File: src/rtl/clock_set_controller.sv
// -----------------------------------------------------------------------------
// clock_set_controller
// Time-set sequencer for the digital clock. It debounces the four pushbuttons
// and walks the user through hour-upper, hour-lower, minute-upper and
// minute-lower digit entry from the DSW switches, clamping each digit to its
// legal range. A validated time goes to the timekeeper with a one-cycle
// time_load strobe.
//
// Ports
//   clk         in   system clock (50 MHz)
//   rst_n       in   asynchronous active-low reset
//   pb_n[3:0]   in   raw buttons, active-low: 0 NEXT, 1 BACK, 2 CANCEL, 3 ENTER
//   dsw[3:0]    in   digit value switches
//   sec_tick    in   one-cycle pulse per second
//   cur_*[3:0]  in   running time from the timekeeper (BCD)
//   set_*[3:0]  out  shadow time being edited (BCD)
//   time_load   out  one-cycle load strobe to the timekeeper
//   setup_mode  out  high while a SET_* or COMMIT state is active
//   loc[1:0]    out  selected digit: 0 HU, 1 HL, 2 MU, 3 ML
//   blink       out  blank phase for the selected digit
//
// Optional feature macro: SET_TIMEOUT_EN
//   Defined: setup aborts, like CANCEL, after TIMEOUT_SEC seconds without a
//   button press, as long as a valid time has been loaded before.
// -----------------------------------------------------------------------------
module clock_set_controller #(
  parameter int DEBOUNCE_CYC = 500000,
  parameter int TIMEOUT_SEC  = 30
) (
  input  logic       clk,
  input  logic       rst_n,
  input  logic [3:0] pb_n,
  input  logic [3:0] dsw,
  input  logic       sec_tick,
  input  logic [3:0] cur_hu,
  input  logic [3:0] cur_hl,
  input  logic [3:0] cur_mu,
  input  logic [3:0] cur_ml,
  output logic [3:0] set_hu,
  output logic [3:0] set_hl,
  output logic [3:0] set_mu,
  output logic [3:0] set_ml,
  output logic       time_load,
  output logic       setup_mode,
  output logic [1:0] loc,
  output logic       blink
);

  localparam int CW = (DEBOUNCE_CYC > 1) ? $clog2(DEBOUNCE_CYC) : 1;

  typedef enum logic [2:0] {
    ST_RUN    = 3'd0,
    ST_SET_HU = 3'd1,
    ST_SET_HL = 3'd2,
    ST_SET_MU = 3'd3,
    ST_SET_ML = 3'd4,
    ST_COMMIT = 3'd5
  } state_t;

  // Saturate a digit to its upper limit.
  function automatic logic [3:0] clamp_digit(input logic [3:0] v, input logic [3:0] lim);
    if (v > lim) return lim;
    else         return v;
  endfunction

  logic [3:0]    sync1_q, sync2_q, deb_q, deb_d, deb_dly_q;
  logic [CW-1:0] cnt_q [4];
  logic [CW-1:0] cnt_d [4];
  logic [3:0]    press_s;
  logic          ev_next_s, ev_back_s, ev_enter_s, cancel_s, timeout_s, in_set_s;
  state_t        state_q, state_d;
  logic [3:0]    set_hu_q, set_hl_q, set_mu_q, set_ml_q, hu_new_s, hl_lim_s;
  logic [1:0]    loc_q;
  logic          blink_q, time_load_q, setup_mode_q, time_valid_q;

  // Button synchronizers, debounced levels and edge-detect delay (released = 1).
  always_ff @(posedge clk or negedge rst_n) begin
    if (!rst_n) begin
      sync1_q   <= 4'hF;
      sync2_q   <= 4'hF;
      deb_q     <= 4'hF;
      deb_dly_q <= 4'hF;
      for (int i = 0; i < 4; i++) cnt_q[i] <= '0;
    end else begin
      sync1_q   <= pb_n;
      sync2_q   <= sync1_q;
      deb_q     <= deb_d;
      deb_dly_q <= deb_q;
      for (int i = 0; i < 4; i++) cnt_q[i] <= cnt_d[i];
    end
  end

  // Debounce: count consecutive samples that disagree with the debounced level.
  always_comb begin
    deb_d = deb_q;
    for (int i = 0; i < 4; i++) begin
      cnt_d[i] = cnt_q[i];
      if (sync2_q[i] == deb_q[i]) begin
        cnt_d[i] = '0;
      end else if (cnt_q[i] == CW'(DEBOUNCE_CYC - 1)) begin
        cnt_d[i] = '0;
        deb_d[i] = sync2_q[i];
      end else begin
        cnt_d[i] = cnt_q[i] + CW'(1);
      end
    end
  end

  // A press event is the debounced 1->0 edge, so a held button fires once.
  assign press_s    = deb_dly_q & ~deb_q;
  assign ev_next_s  = press_s[0];
  assign ev_back_s  = press_s[1];
  assign ev_enter_s = press_s[3];
  assign in_set_s   = (state_q == ST_SET_HU) || (state_q == ST_SET_HL) ||
                      (state_q == ST_SET_MU) || (state_q == ST_SET_ML);

`ifdef SET_TIMEOUT_EN
  localparam int TW = $clog2(TIMEOUT_SEC + 1);
  logic [TW-1:0] to_cnt_q;

  assign timeout_s = (to_cnt_q == TW'(TIMEOUT_SEC));

  // Inactivity seconds counter. Entry to SET_HU always comes from a press, so
  // clearing on any press also covers the entry case. Saturates at the limit.
  always_ff @(posedge clk or negedge rst_n) begin
    if (!rst_n)                               to_cnt_q <= '0;
    else if (|press_s)                        to_cnt_q <= '0;
    else if (in_set_s && sec_tick && !timeout_s) to_cnt_q <= to_cnt_q + TW'(1);
    else                                      to_cnt_q <= to_cnt_q;
  end
`else
  assign timeout_s = 1'b0;
`endif

  // Abort is only honoured once a valid time exists; before that the user must commit.
  assign cancel_s = (press_s[2] | timeout_s) & time_valid_q;
  assign hu_new_s = clamp_digit(dsw, 4'd2);
  assign hl_lim_s = (set_hu_q < 4'd2) ? 4'd9 : 4'd3;

  // Next-state selection; CANCEL outranks NEXT, which outranks BACK.
  always_comb begin
    state_d = state_q;
    case (state_q)
      ST_RUN:    if (ev_enter_s) state_d = ST_SET_HU; else state_d = ST_RUN;
      ST_SET_HU: if (cancel_s) state_d = ST_RUN; else if (ev_next_s) state_d = ST_SET_HL;
                 else state_d = ST_SET_HU;
      ST_SET_HL: if (cancel_s) state_d = ST_RUN; else if (ev_next_s) state_d = ST_SET_MU;
                 else if (ev_back_s) state_d = ST_SET_HU; else state_d = ST_SET_HL;
      ST_SET_MU: if (cancel_s) state_d = ST_RUN; else if (ev_next_s) state_d = ST_SET_ML;
                 else if (ev_back_s) state_d = ST_SET_HL; else state_d = ST_SET_MU;
      ST_SET_ML: if (cancel_s) state_d = ST_RUN; else if (ev_next_s) state_d = ST_COMMIT;
                 else if (ev_back_s) state_d = ST_SET_MU; else state_d = ST_SET_ML;
      ST_COMMIT: state_d = ST_RUN;
      default:   state_d = ST_SET_HU;
    endcase
  end

  // FSM state, registered outputs and shadow digits.
  always_ff @(posedge clk or negedge rst_n) begin
    if (!rst_n) begin
      state_q      <= ST_SET_HU;
      set_hu_q     <= 4'd0;
      set_hl_q     <= 4'd0;
      set_mu_q     <= 4'd0;
      set_ml_q     <= 4'd0;
      loc_q        <= 2'd0;
      blink_q      <= 1'b0;
      time_load_q  <= 1'b0;
      setup_mode_q <= 1'b1;
      time_valid_q <= 1'b0;
    end else begin
      state_q      <= state_d;
      time_load_q  <= (state_d == ST_COMMIT);
      setup_mode_q <= (state_d != ST_RUN);
      if (state_q == ST_COMMIT) time_valid_q <= 1'b1;
      else                      time_valid_q <= time_valid_q;

      if (state_d != state_q)        blink_q <= 1'b0;
      else if (in_set_s && sec_tick) blink_q <= ~blink_q;
      else                           blink_q <= blink_q;

      case (state_d)
        ST_SET_HU: loc_q <= 2'd0;
        ST_SET_HL: loc_q <= 2'd1;
        ST_SET_MU: loc_q <= 2'd2;
        ST_SET_ML: loc_q <= 2'd3;
        default:   loc_q <= loc_q;
      endcase

      case (state_q)
        ST_RUN: begin
          if (ev_enter_s) begin
            set_hu_q <= cur_hu;
            set_hl_q <= cur_hl;
            set_mu_q <= cur_mu;
            set_ml_q <= cur_ml;
          end
        end
        ST_SET_HU: begin
          set_hu_q <= hu_new_s;
          // Leaving with hour 2x: pull an out-of-range lower hour down to 23.
          if ((state_d != ST_SET_HU) && (hu_new_s == 4'd2) && (set_hl_q > 4'd3))
            set_hl_q <= 4'd3;
        end
        ST_SET_HL: set_hl_q <= clamp_digit(dsw, hl_lim_s);
        ST_SET_MU: set_mu_q <= clamp_digit(dsw, 4'd5);
        ST_SET_ML: set_ml_q <= clamp_digit(dsw, 4'd9);
        default: begin
          set_hu_q <= set_hu_q;
        end
      endcase
    end
  end

  assign set_hu     = set_hu_q;
  assign set_hl     = set_hl_q;
  assign set_mu     = set_mu_q;
  assign set_ml     = set_ml_q;
  assign time_load  = time_load_q;
  assign setup_mode = setup_mode_q;
  assign loc        = loc_q;
  assign blink      = blink_q;

endmodule
File: config.mk
export PLATFORM = asap7
export DESIGN_NAME = clock_set_controller
export DESIGN_NICKNAME = d
export VERILOG_FILES = /design/src/rtl/clock_set_controller.sv
export SDC_FILE = /design/constraint.sdc
export NUM_CORES = 1
export LEC_CHECK = 0
export BUFFER_PORTS_ARGS = -buffer_cell BUFx3_ASAP7_75t_R
export CORE_MARGIN = 1
export CORE_UTILIZATION = 56
export CORNER = TC
export DETAILED_ROUTE_END_ITERATION = 8
export PLACE_DENSITY_LB_ADDON = 0.12
export SYNTH_ARGS = -nofsm -noshare
export SYNTH_HDL_FRONTEND = slang
export SYNTH_SLANG_ARGS = --single-unit
File: constraint.sdc
# times in ps, capacitances in fF
create_clock -name clk -period 430 [get_ports clk]
set_input_delay 43 -clock clk [delete_from_list [all_inputs] [get_ports clk]]
set_output_delay 43 -clock clk [all_outputs]
set_load 0.5 [all_outputs]
### After elaboration in Yosys (flattened, before gate mapping)

Index checks and enable logic that the tools add are counted.

| storage, ports and cells | value |
|---|---|
| bits in registers | 117 |
| input bits | 27 |
| output and inout bits | 21 |
| logic and storage cells | 122 |

| cells by class | value |
|---|---|
| add/subtract/negate cells | 4 |
| order comparisons | 6 |
| equal/unequal tests | 23 |
| muxes and demuxes | 38 |
| bitwise logic cells | 8 |
| reduce and logical (&&, ||, !) cells | 22 |

Operators by type and width:

| kind | count |
|---|---|
| two-way mux 19 bit | 8 |
| adder 19 x 1 -> 19 bit, second input constant | 4 |
| == test 19 bit, second input constant | 4 |
| two-way mux 4 bit | 10 |
| one-hot mux 4 bit (2 select lines) | 3 |
| one-hot mux 3 bit (6 select lines) | 1 |
| two-way mux 3 bit | 5 |
| AND reduction 2 bit | 7 |
| == test 3 x 2 -> 1 bit, second input constant | 4 |
| == test 3 bit, second input constant | 4 |
| one-hot mux 4 bit (3 select lines) | 1 |
| two-way mux 2 bit | 5 |
| greater-than comparator 4 x 2 -> 1 bit, second input constant | 2 |
| one-hot mux 2 bit (4 select lines) | 1 |
| nonzero test 2 bit | 4 |
| == test 3 x 1 -> 1 bit, second input constant | 2 |
| nonzero test 3 bit | 2 |
| NOT 1 bit | 5 |
| bitwise AND 4 bit | 1 |
| == test 1 bit | 4 |
| == test 4 x 2 -> 1 bit, second input constant | 1 |
| greater-than comparator 4 x 3 -> 1 bit, second input constant | 1 |
| greater-than comparator 4 bit | 1 |
| greater-than comparator 4 bit, second input constant | 1 |
| other kinds (13) | 20 |

### Longest topological paths before layout

Gate-level depths: netlist of run 1.

| logic depth | value |
|---|---|
| depth after elaboration | 11 |
| depth in mapped cells | 8 |

### Worst setup path after synthesis of run 1

No wires, ideal clock.

| timing | value |
|---|---|
| kind | register to register |
| start point | reg cnt_q[57] (netlist name) |
| end point | reg cnt_q[75] (netlist name) |
| arrival | 360.6 ps |
| required time | 411.5 ps |
| path slack | 50.9 ps |
| cell stages (with the launch flop) | 7 |
| buffers on the path | 0 |
| cell sequence | DFFASRHQNx1 -> OR5x1 -> OR5x1 -> OR4x1 -> OR4x1 -> XOR2x2 -> AND2x4 |

RTL lines:

| item | line | text |
|---|---|---|
| start, declared | 67 | `logic [CW-1:0] cnt_q [4];` |

==> reports/metrics.cfg, run 1 <==
[run_status]
status = completed

[synthesis]
synth_cell_type_count = 34
ys_seq_area_frac = 0.515
ys_warn_count = 1
ys_ff_latch = 117
syn_inst = 577
yosys.area.top_type = DFFASRHQNx1
syn_area_um2 = 86.2
yosys-top-cells-area = DFFASRHQNx1, NAND2x1, AND3x1
synth.avg_cell_area_um2 = 0.149
synth_top_area_share = 0.515

[detailed_routing]
drt_iter0_drc = 218
vias = 5906
drt-vias-per-instance = 6.73
wirelength_mm = 1.51
wire_per_inst_um = 1.72
firstDrtPassIters = 4
antenna_left = 0
drc = 0

[clock_network]
cts_buffers = 17
clk_pin_slew_ps = 14
cts_buffer_depth = 2
post-cts-setup-buffer-count = 0
clkSinkCount = 117
cts-resized-gates = 0
hold_buffers = 23
clock_latency_ps = 82
cts_tree = done
h-tree-depth = 4
clockRootBuffer = BUFx4

[worst_setup_path]
cp.buffers_inverters = 0
cp.arrival_ps = 444
endpoint_kind = flop
slowest_stage = DFFASRHQNx1
crit_type = reg2reg
critPathTopFamily = simple AND/OR/NAND/NOR gates
crit_path_max_incr_delay_ps = 75
crit_chain = OR5x1, OR5x1, OR4x1, OR4x1, XOR2x2, AND2x4
crit_required_ps = 492
cp_max_fo = 6
critPathLaunchType = flop

[sta]
slew_viol_final = 0
slew_headroom = 0.541
timing.final.crit_period_ps = 382
fmax_mhz = 2620
setup_viol_count_final = 0
grt_setup_unrepaired = no
fin_crit_sh = 0.888
tightest_slew_ps = 147
fin_setup_tns_ps = 0
skew_ps = 4.88
timing.hold.ws_ps = 4.22
hold_viol_final = 0
finalWorstSetupSlack_ps = 48.3

[floorplan]
core_area_um2 = 150
start_util = 0.573
io_pins = 48
die_x_um = 14.4
rows = 45
dieArea_um2 = 207
die_h_um = 14.4

[hold_path]
hold_path_class = in2reg

[global_routing]
grt_max_degree = 42
grt_overflow = 0
grt_pass1_vias = 5429
grt_pass1_wl_mm = 2.55
track_usage = 0.0928

[place]
hpwl_mm = 1.09
placed_cell_area_um2 = 97.5
io_buffers = 47
dp_slack_ps = 55.5
routabilityCongestion = 0.585

[power_and_ir_drop]
leakage_nw = 79.2
max-vdd-ir-drop_uv = 2510
power_mw = 0.598
powerDensity_nw_per_um2 = 5710

[finish]
layout_common_cells = DFFASRHQNx1, TIEHIx1, NAND2x1
final_area_um2 = 105
n_antenna_cell = 0
synthToLayoutAreaGrowth_pct = 21.6
nets = 803
drive_above_1_share = 0.288

[job]
drv_cap = 0

Yosys cell counts, drive strengths merged:
library cell,number
DFFASRHQN,117
NAND2,77
AND3,66
INV,59
OR2,31
AND2,29
OR3,29
OR4,19
OA211,18
XOR2,17
BUF,16
AO21,15
OA21,14
OAI21,13
NOR2,12
AND4,11
OR5,9
AO32,3
AOI21,3
AOI22,3
XNOR2,3
AND5,2
NOR3,2
OA222,2
AO221,1
AO22,1
MAJ,1
OA22,1
OA33,1
OAI22,1
TIEHI,1
report_power, final:
group	switching, mW	internal, mW	total [mW]	leakage, nW
clock network	0.129	0.233	0.362	7.57
registers	0.00424	0.190	0.194	17.0
logic	0.0246	0.0172	0.0418	54.6
flip-flops by register name, indices dropped and copies added (netlist names), 2 cells and up:
signal	count
deb_dly_q	4
loc	2
deb_q	4
set_hl	4
sync2_q	4
sync1_q	4
set_ml	4
cnt_q	76
set_mu	4
state_q	3
set_hu	4
routing by layer:
layer  vias to the layer above  wire length, um  global-route usage
M7                           -                0                   0
M2                        3320              602               0.226
M3                         299              745               0.179
M6                           0                0                   0
M4                          37              126              0.0244
M5                           0               34              0.0266
M1                        2250                -                   -
cell families after synthesis:
| logic type | Yosys count | synth area share |
|---|---|---|
| and+or+nand+nor | 287 | 0.303 |
| DFF | 117 | 0.515 |
| AOI/OAI and AO/OA | 76 | 0.0993 |
| buffers and inverters | 75 | 0.0437 |
| xor gates and xnor gates | 20 | 0.0376 |
| adders and majority gates | 1 | 0.00152 |
| other | 1 | 0.000508 |
worst min-delay path, stage by stage:
cell,delay [ps]
BUFx3,14
NAND2x1,9
OA211x2,24
AOI21x1,8
path summary, 6_finish.rpt:
kind                                       from               endpoint  slack (ps)  cells after the start
max                         cnt_q[57]$_DFF_PN0_    cnt_q[75]$_DFF_PN0_          48                      6
min                                   cur_mu[2]  set_mu[2]$_DFFE_PN0P_           4                      4
max reg2reg                 cnt_q[57]$_DFF_PN0_    cnt_q[75]$_DFF_PN0_          48                      6
min reg2reg                sync1_q[3]$_DFF_PN1_   sync2_q[3]$_DFF_PN1_          46                      1
max in group asynchronous                 rst_n   deb_q[0]$_DFFE_PN1P_         303                      4
min in group asynchronous                 rst_n   state_q[1]$_DFF_PN0_          10                      3
through the flow:
stage / utilization / instances
floorplan: - / 693
global placement: 0.649 / 820
detailed placement: 0.649 / 820
CTS: 0.695 / 874
global route: 0.697 / 878
finish: 0.697 / 878
layout make-up:
cell class,instances,area [um^2]
Fill cell,794,45.5
Sequential cell,117,44.4
Multi-Input combinational cell,384,38.0
Timing Repair Buffer,80,6.78
Tie cell,117,5.12
Clock buffer,26,4.86
Tap cell,90,2.62
Inverter,59,2.60
Clock inverter,5,0.408
(Power assumes the default switching activity.)
==> inputs of run 2 (changes only) <==
- CORE_UTILIZATION: 56 -> 25
==> run 2 against run 1 <==
Effect of this change: die area is 100% higher; clock-buffer cell count is 1 higher; fmax is 0.66% lower; clock skew increased by 0.58 ps; largest cell class unchanged.
==> reports/metrics.cfg, run 2 (synthesis results as in run 1) <==
[finish]
layout_common_cells = DFFASRHQNx1, TIEHIx1, NAND2x1  ; unchanged
nets = 805  ; was 803
synthToLayoutAreaGrowth_pct = 23.3  ; was 21.6%
largest_reg_flops = 76  ; unchanged
nFillCells = 1579  ; was 794
finish.utilization = 0.312  ; was 0.697
regArea_um2 = 44.4  ; unchanged
drive_above_1_share = 0.291  ; was 0.288
regMostFlops = cnt_q  ; unchanged
multiInputGateArea_um2 = 38.0  ; unchanged
n_antenna_cell = 0  ; unchanged

[worst_setup_path]
crit_required_ps = 495  ; was 492 ps
cp_max_fo = 7  ; was 6
cp.arrival_ps = 449  ; was 444 ps
endpoint_kind = flop  ; unchanged
critPathLaunchType = flop  ; unchanged
crit_type = reg2reg  ; unchanged

[sta]
slew_headroom = 0.540  ; was 0.541
setup_viol_count_final = 0  ; unchanged
fmax_mhz = 2600  ; was 2620 MHz
hold_viol_final = 0  ; unchanged
tightest_slew_ps = 147  ; about the same
slew_viol_final = 0  ; unchanged
fin_setup_tns_ps = 0  ; unchanged
fin_crit_sh = 0.893  ; was 0.888
timing.final.crit_period_ps = 384  ; was 382 ps
grt_setup_unrepaired = no  ; unchanged
timing.hold.ws_ps = 5.87  ; was 4.22 ps
skew_ps = 5.46  ; was 4.88 ps

[global_routing]
grt_overflow = 0  ; unchanged
grt_max_degree = 35  ; was 42
grt_pass1_wl_mm = 2.79  ; was 2.55 mm
track_usage = 0.0511  ; was 0.0928
grt_pass1_vias = 5376  ; was 5,429

[floorplan]
die_x_um = 20.6  ; was 14.4 um
die_h_um = 20.6  ; was 14.4 um
dieArea_um2 = 423  ; was 207 um^2
core_area_um2 = 340  ; was 150 um^2
start_util = 0.253  ; was 0.573
rows = 68  ; was 45
io_pins = 48  ; unchanged

[clock_network]
clockRootBuffer = BUFx4  ; unchanged
clk_pin_slew_ps = 14  ; about the same
clkSinkCount = 117  ; unchanged
cts_buffers = 17  ; unchanged
hold_buffers = 29  ; was 23
cts_buffer_depth = 2  ; unchanged
cts-resized-gates = 0  ; unchanged
clock_latency_ps = 84  ; was 82 ps
post-cts-setup-buffer-count = 0  ; unchanged
cts_tree = done  ; unchanged
h-tree-depth = 4  ; unchanged

[hold_path]
hold_path_class = in2async  ; was in2reg

[power_and_ir_drop]
max-vdd-ir-drop_uv = 2070  ; was 2510 uV
leakage_nw = 79.2  ; about the same
powerDensity_nw_per_um2 = 5710  ; about the same
power_mw = 0.607  ; was 0.598 mW

[place]
io_buffers = 47  ; unchanged
hpwl_mm = 1.24  ; was 1.09 mm
routabilityCongestion = 0.528  ; was 0.585

[detailed_routing]
firstDrtPassIters = 4  ; unchanged
drt-vias-per-instance = 6.32  ; was 6.73
wire_per_inst_um = 1.87  ; was 1.72 um
vias = 5858  ; was 5,906
drc = 0  ; unchanged
drt_iter0_drc = 140  ; was 218
antenna_left = 0  ; unchanged
wirelength_mm = 1.74  ; was 1.51 mm

[job]
drv_cap = 0  ; unchanged

[run_status]
status = completed  ; unchanged

## run 2: cell types whose count changed in the layout (fill, tap and decap cells not counted)
cell / previous run / this run
BUFx2: 29 / 32
BUFx8: 3 / 4
BUFx6f: 1 / 2
BUFx10: 21 / 19
## run 2: cell type report
| cell class | instances | share of cell area |
|---|---|---|
| clock buffer | 27 | 0.0461 |
| sequential | 117 | 0.418 |
| timing repair buffer | 82 | 0.0647 |
| tie | 117 | 0.0482 |
| clock inverter | 5 | 0.00384 |
| tap | 136 | 0.0373 |
| multi-input combinational | 384 | 0.358 |
| inverter | 59 | 0.0244 |
## run 2: power by group
part	leakage [nW]	switching (mW)	internal, mW
combinational	54.6	0.0250	0.0173
sequential	17.0	0.00428	0.190
clock	7.57	0.137	0.234
## run 2: worst max-delay path, cell delays in order, from the launching register on
cell	delay, ps
DFFASRHQNx1	75
OR5x1	58
OR5x1	71
OR4x1	57
OR4x1	47
XOR2x2	37
AND2x4	18
## run 2: worst paths after layout
path                       cells past startpoint  slack (ps)                 start                     to
setup / recovery                               6          46   cnt_q[57]$_DFF_PN0_    cnt_q[75]$_DFF_PN0_
hold / removal                                 4           6                 rst_n   sync1_q[0]$_DFF_PN1_
setup reg to reg                               6          46   cnt_q[57]$_DFF_PN0_    cnt_q[75]$_DFF_PN0_
hold reg to reg                                1          47  sync1_q[3]$_DFF_PN1_   sync2_q[3]$_DFF_PN1_
max in group asynchronous                      5         320                 rst_n   setup_mode$_DFF_PN1_
min in group clk                               3           7             cur_hu[3]  set_hu[3]$_DFFE_PN0P_
## run 2: metrics by stage
stage          area [um^2]  setup slack [ps]  std cells
6_report               106              45.8        927
5_1_grt                106              39.7        927
4_1_cts                106              47.4        927
3_5_place_dp          98.8              51.4        866
3_3_place_gp          98.8              54.6        866
2_1_floorplan         91.2              50.9        693
## run 2: layer usage
| metal | part of all wire | GRT usage | vias to the layer above | wire length, um |
|---|---|---|---|---|
| M3 | 0.48 | 0.0977 | 219 | 840 |
| M2 | 0.45 | 0.124 | 3353 | 777 |
| M7 | 0 | 0 | - | 0 |
| M6 | 0 | 0 | 0 | 0 |
| M4 | 0.048 | 0.0134 | 30 | 83 |
| M1 | - | - | 2256 | - |
| M5 | 0.020 | 0.0150 | 0 | 34 |
==> inputs of run 3 (changes only) <==
- CORE_UTILIZATION: 25 -> 45
==> run 3 against run 2 <==
Effect of this change: core utilization is 25 points higher; critical endpoint is now cnt_q[18]$_DFF_PN0_; highest routed layer unchanged; wire length decreased by 10%; largest power group unchanged; via count grew 0.27%; sequential share of layout area rose by 0.55 points; largest cell class unchanged; die area fell by 41%; sequential power about the same.
==> reports/metrics.cfg, run 3 (synthesis results as in run 1) <==
[clock_network]
clkSinkCount = 117  ; unchanged
cts_buffer_depth = 2  ; unchanged
clock_latency_ps = 81  ; was 84 ps
clk_pin_slew_ps = 14  ; about the same
hold_buffers = 23  ; was 29
h-tree-depth = 4  ; unchanged
cts-resized-gates = 0  ; unchanged
clockRootBuffer = BUFx4  ; unchanged
post-cts-setup-buffer-count = 0  ; unchanged
cts_buffers = 17  ; unchanged
cts_tree = done  ; unchanged

[finish]
largest_reg_flops = 76  ; unchanged
regArea_um2 = 44.4  ; unchanged
multiInputGateArea_um2 = 38.0  ; unchanged
synthToLayoutAreaGrowth_pct = 21.7  ; was 23.3%
nets = 802  ; was 805
n_antenna_cell = 0  ; unchanged
regMostFlops = cnt_q  ; unchanged
layout_common_cells = DFFASRHQNx1, TIEHIx1, NAND2x1  ; unchanged
nFillCells = 990  ; was 1,579
finish.utilization = 0.564  ; was 0.312
final_area_um2 = 105  ; was 106 um^2
fin_cells = 886  ; was 927
drive_above_1_share = 0.286  ; was 0.291

[sta]
timing.final.crit_period_ps = 382  ; was 384 ps
skew_ps = 4.73  ; was 5.46 ps
grt_setup_unrepaired = no  ; unchanged
hold_viol_final = 0  ; unchanged
fin_setup_tns_ps = 0  ; unchanged
fin_crit_sh = 0.888  ; was 0.893
slew_headroom = 0.565  ; was 0.540
slew_viol_final = 0  ; unchanged
fmax_mhz = 2620  ; was 2600 MHz
setup_viol_count_final = 0  ; unchanged
tightest_slew_ps = 139  ; was 147 ps

[job]
drv_cap = 0  ; unchanged

[power_and_ir_drop]
power_frac_comb = 0.070  ; about the same
pwr-share-seq = 0.327  ; was 0.320
p_clk_frac = 0.603  ; was 0.610
max-vdd-ir-drop_uv = 2300  ; was 2070 uV
p_int_mw = 0.443  ; was 0.441 mW
switchingPower_mw = 0.152  ; was 0.166 mW
powerDensity_nw_per_um2 = 5670  ; was 5710 nW/um^2
leakage_nw = 78.9  ; was 79.2 nW
switching_share = 0.255  ; was 0.274

[worst_setup_path]
slowest_stage = OR5x1  ; was DFFASRHQNx1
cp_max_fo = 8  ; was 7
crit_chain = OR5x1, OR5x1, OR4x1, OR4x1, XNOR2x1, AND2x2  ; was OR5x1, OR5x1, OR4x1, OR4x1, XOR2x2, AND2x4
crit_path_max_incr_delay_ps = 76  ; was 75 ps
critPathLaunchType = flop  ; unchanged
crit_required_ps = 491  ; was 495 ps
endpoint_kind = flop  ; unchanged
cp.arrival_ps = 443  ; was 449 ps
crit_type = reg2reg  ; unchanged

[run_status]
status = completed  ; unchanged

[place]
placed_cell_area_um2 = 97.8  ; was 98.8 um^2
routabilityCongestion = 0.582  ; was 0.528
dp_cells = 830  ; was 866
io_buffers = 47  ; unchanged
hpwl_mm = 1.11  ; was 1.24 mm

[detailed_routing]
wirelength_mm = 1.56  ; was 1.74 mm
wirelength_m2_um = 635  ; was 777 um
wl_m3_um = 785  ; was 840 um
dr_wl_m4_um = 113  ; was 83 um
firstDrtPassIters = 4  ; unchanged
antenna_left = 0  ; unchanged
wire_per_inst_um = 1.76  ; was 1.87 um
drc = 0  ; unchanged
drt-vias-per-instance = 6.63  ; was 6.32
vias = 5874  ; was 5,858
drt_iter0_drc = 123  ; was 140

[global_routing]
grt_pass1_vias = 5416  ; was 5,376
grt_overflow = 0  ; unchanged
grt_max_degree = 53  ; was 35
grt_pass1_wl_mm = 2.56  ; was 2.79 mm
track_usage = 0.0787  ; was 0.0511

[floorplan]
rows = 50  ; was 68
dieArea_um2 = 251  ; was 423 um^2
die_h_um = 15.8  ; was 20.6 um
core_area_um2 = 186  ; was 340 um^2
io_pins = 48  ; unchanged
die_x_um = 15.8  ; was 20.6 um
start_util = 0.463  ; was 0.253

[hold_path]
hold_path_class = in2reg  ; was in2async

run 3: worst paths after layout:
check	to	slack (ps)	depth (start not counted)	start
hold reg to reg	sync2_q[0]$_DFF_PN1_	45	1	sync1_q[0]$_DFF_PN1_
hold / removal	set_ml[2]$_DFFE_PN0P_	5	3	cur_ml[2]
max in group asynchronous	sync2_q[2]$_DFF_PN1_	318	5	rst_n
setup / recovery	cnt_q[18]$_DFF_PN0_	48	6	cnt_q[0]$_DFF_PN0_
setup reg to reg	cnt_q[18]$_DFF_PN0_	48	6	cnt_q[0]$_DFF_PN0_
min in group asynchronous	setup_mode$_DFF_PN1_	9	4	rst_n
run 3: through the flow:
step / setup WS [ps] / hold WS (ps) / power, mW
2_1_floorplan: 50.9 / 16.3 / 0.220
3_3_place_gp: 59.3 / 47.1 / 0.235
3_5_place_dp: 56.0 / 47.2 / 0.236
4_1_cts: 48.6 / 1.29 / 0.599
5_1_grt: 40.7 / 0.0130 / 0.615
6_report: 48.3 / 5.21 / 0.595
run 3: power by group through the flow:
stage	combinational [mW]	clock [mW]	sequential [mW]
after floorplan	0.0222	0	0.198
after CTS	0.0412	0.363	0.194
after global routing	0.0447	0.375	0.195
after global placement	0.0372	0	0.198
final	0.0417	0.358	0.194
after detailed placement	0.0374	0	0.199
run 3: critical path, delay by kind of cell (launching register included):
family	cells	cell delay, ps
xor+xnor	1	16
simple gates	5	269
flops	1	74
run 3: per-layer routing:
metal  track usage  up-vias  share of wire
M1               -     2248              -
M2           0.184     3312           0.41
M3           0.157      283           0.50
M4          0.0261       31          0.073
M5          0.0178        0          0.014
M6               0        0              0
M7               0        -              0
run 3: final cells by class:
type,instances,share of cell area
clock buffer,29,0.0484
clock inverter,1,0.000695
inverter,59,0.0248
multi-input combinational,384,0.362
sequential,117,0.423
tap,100,0.0278
tie,117,0.0488
timing repair buffer,79,0.0640
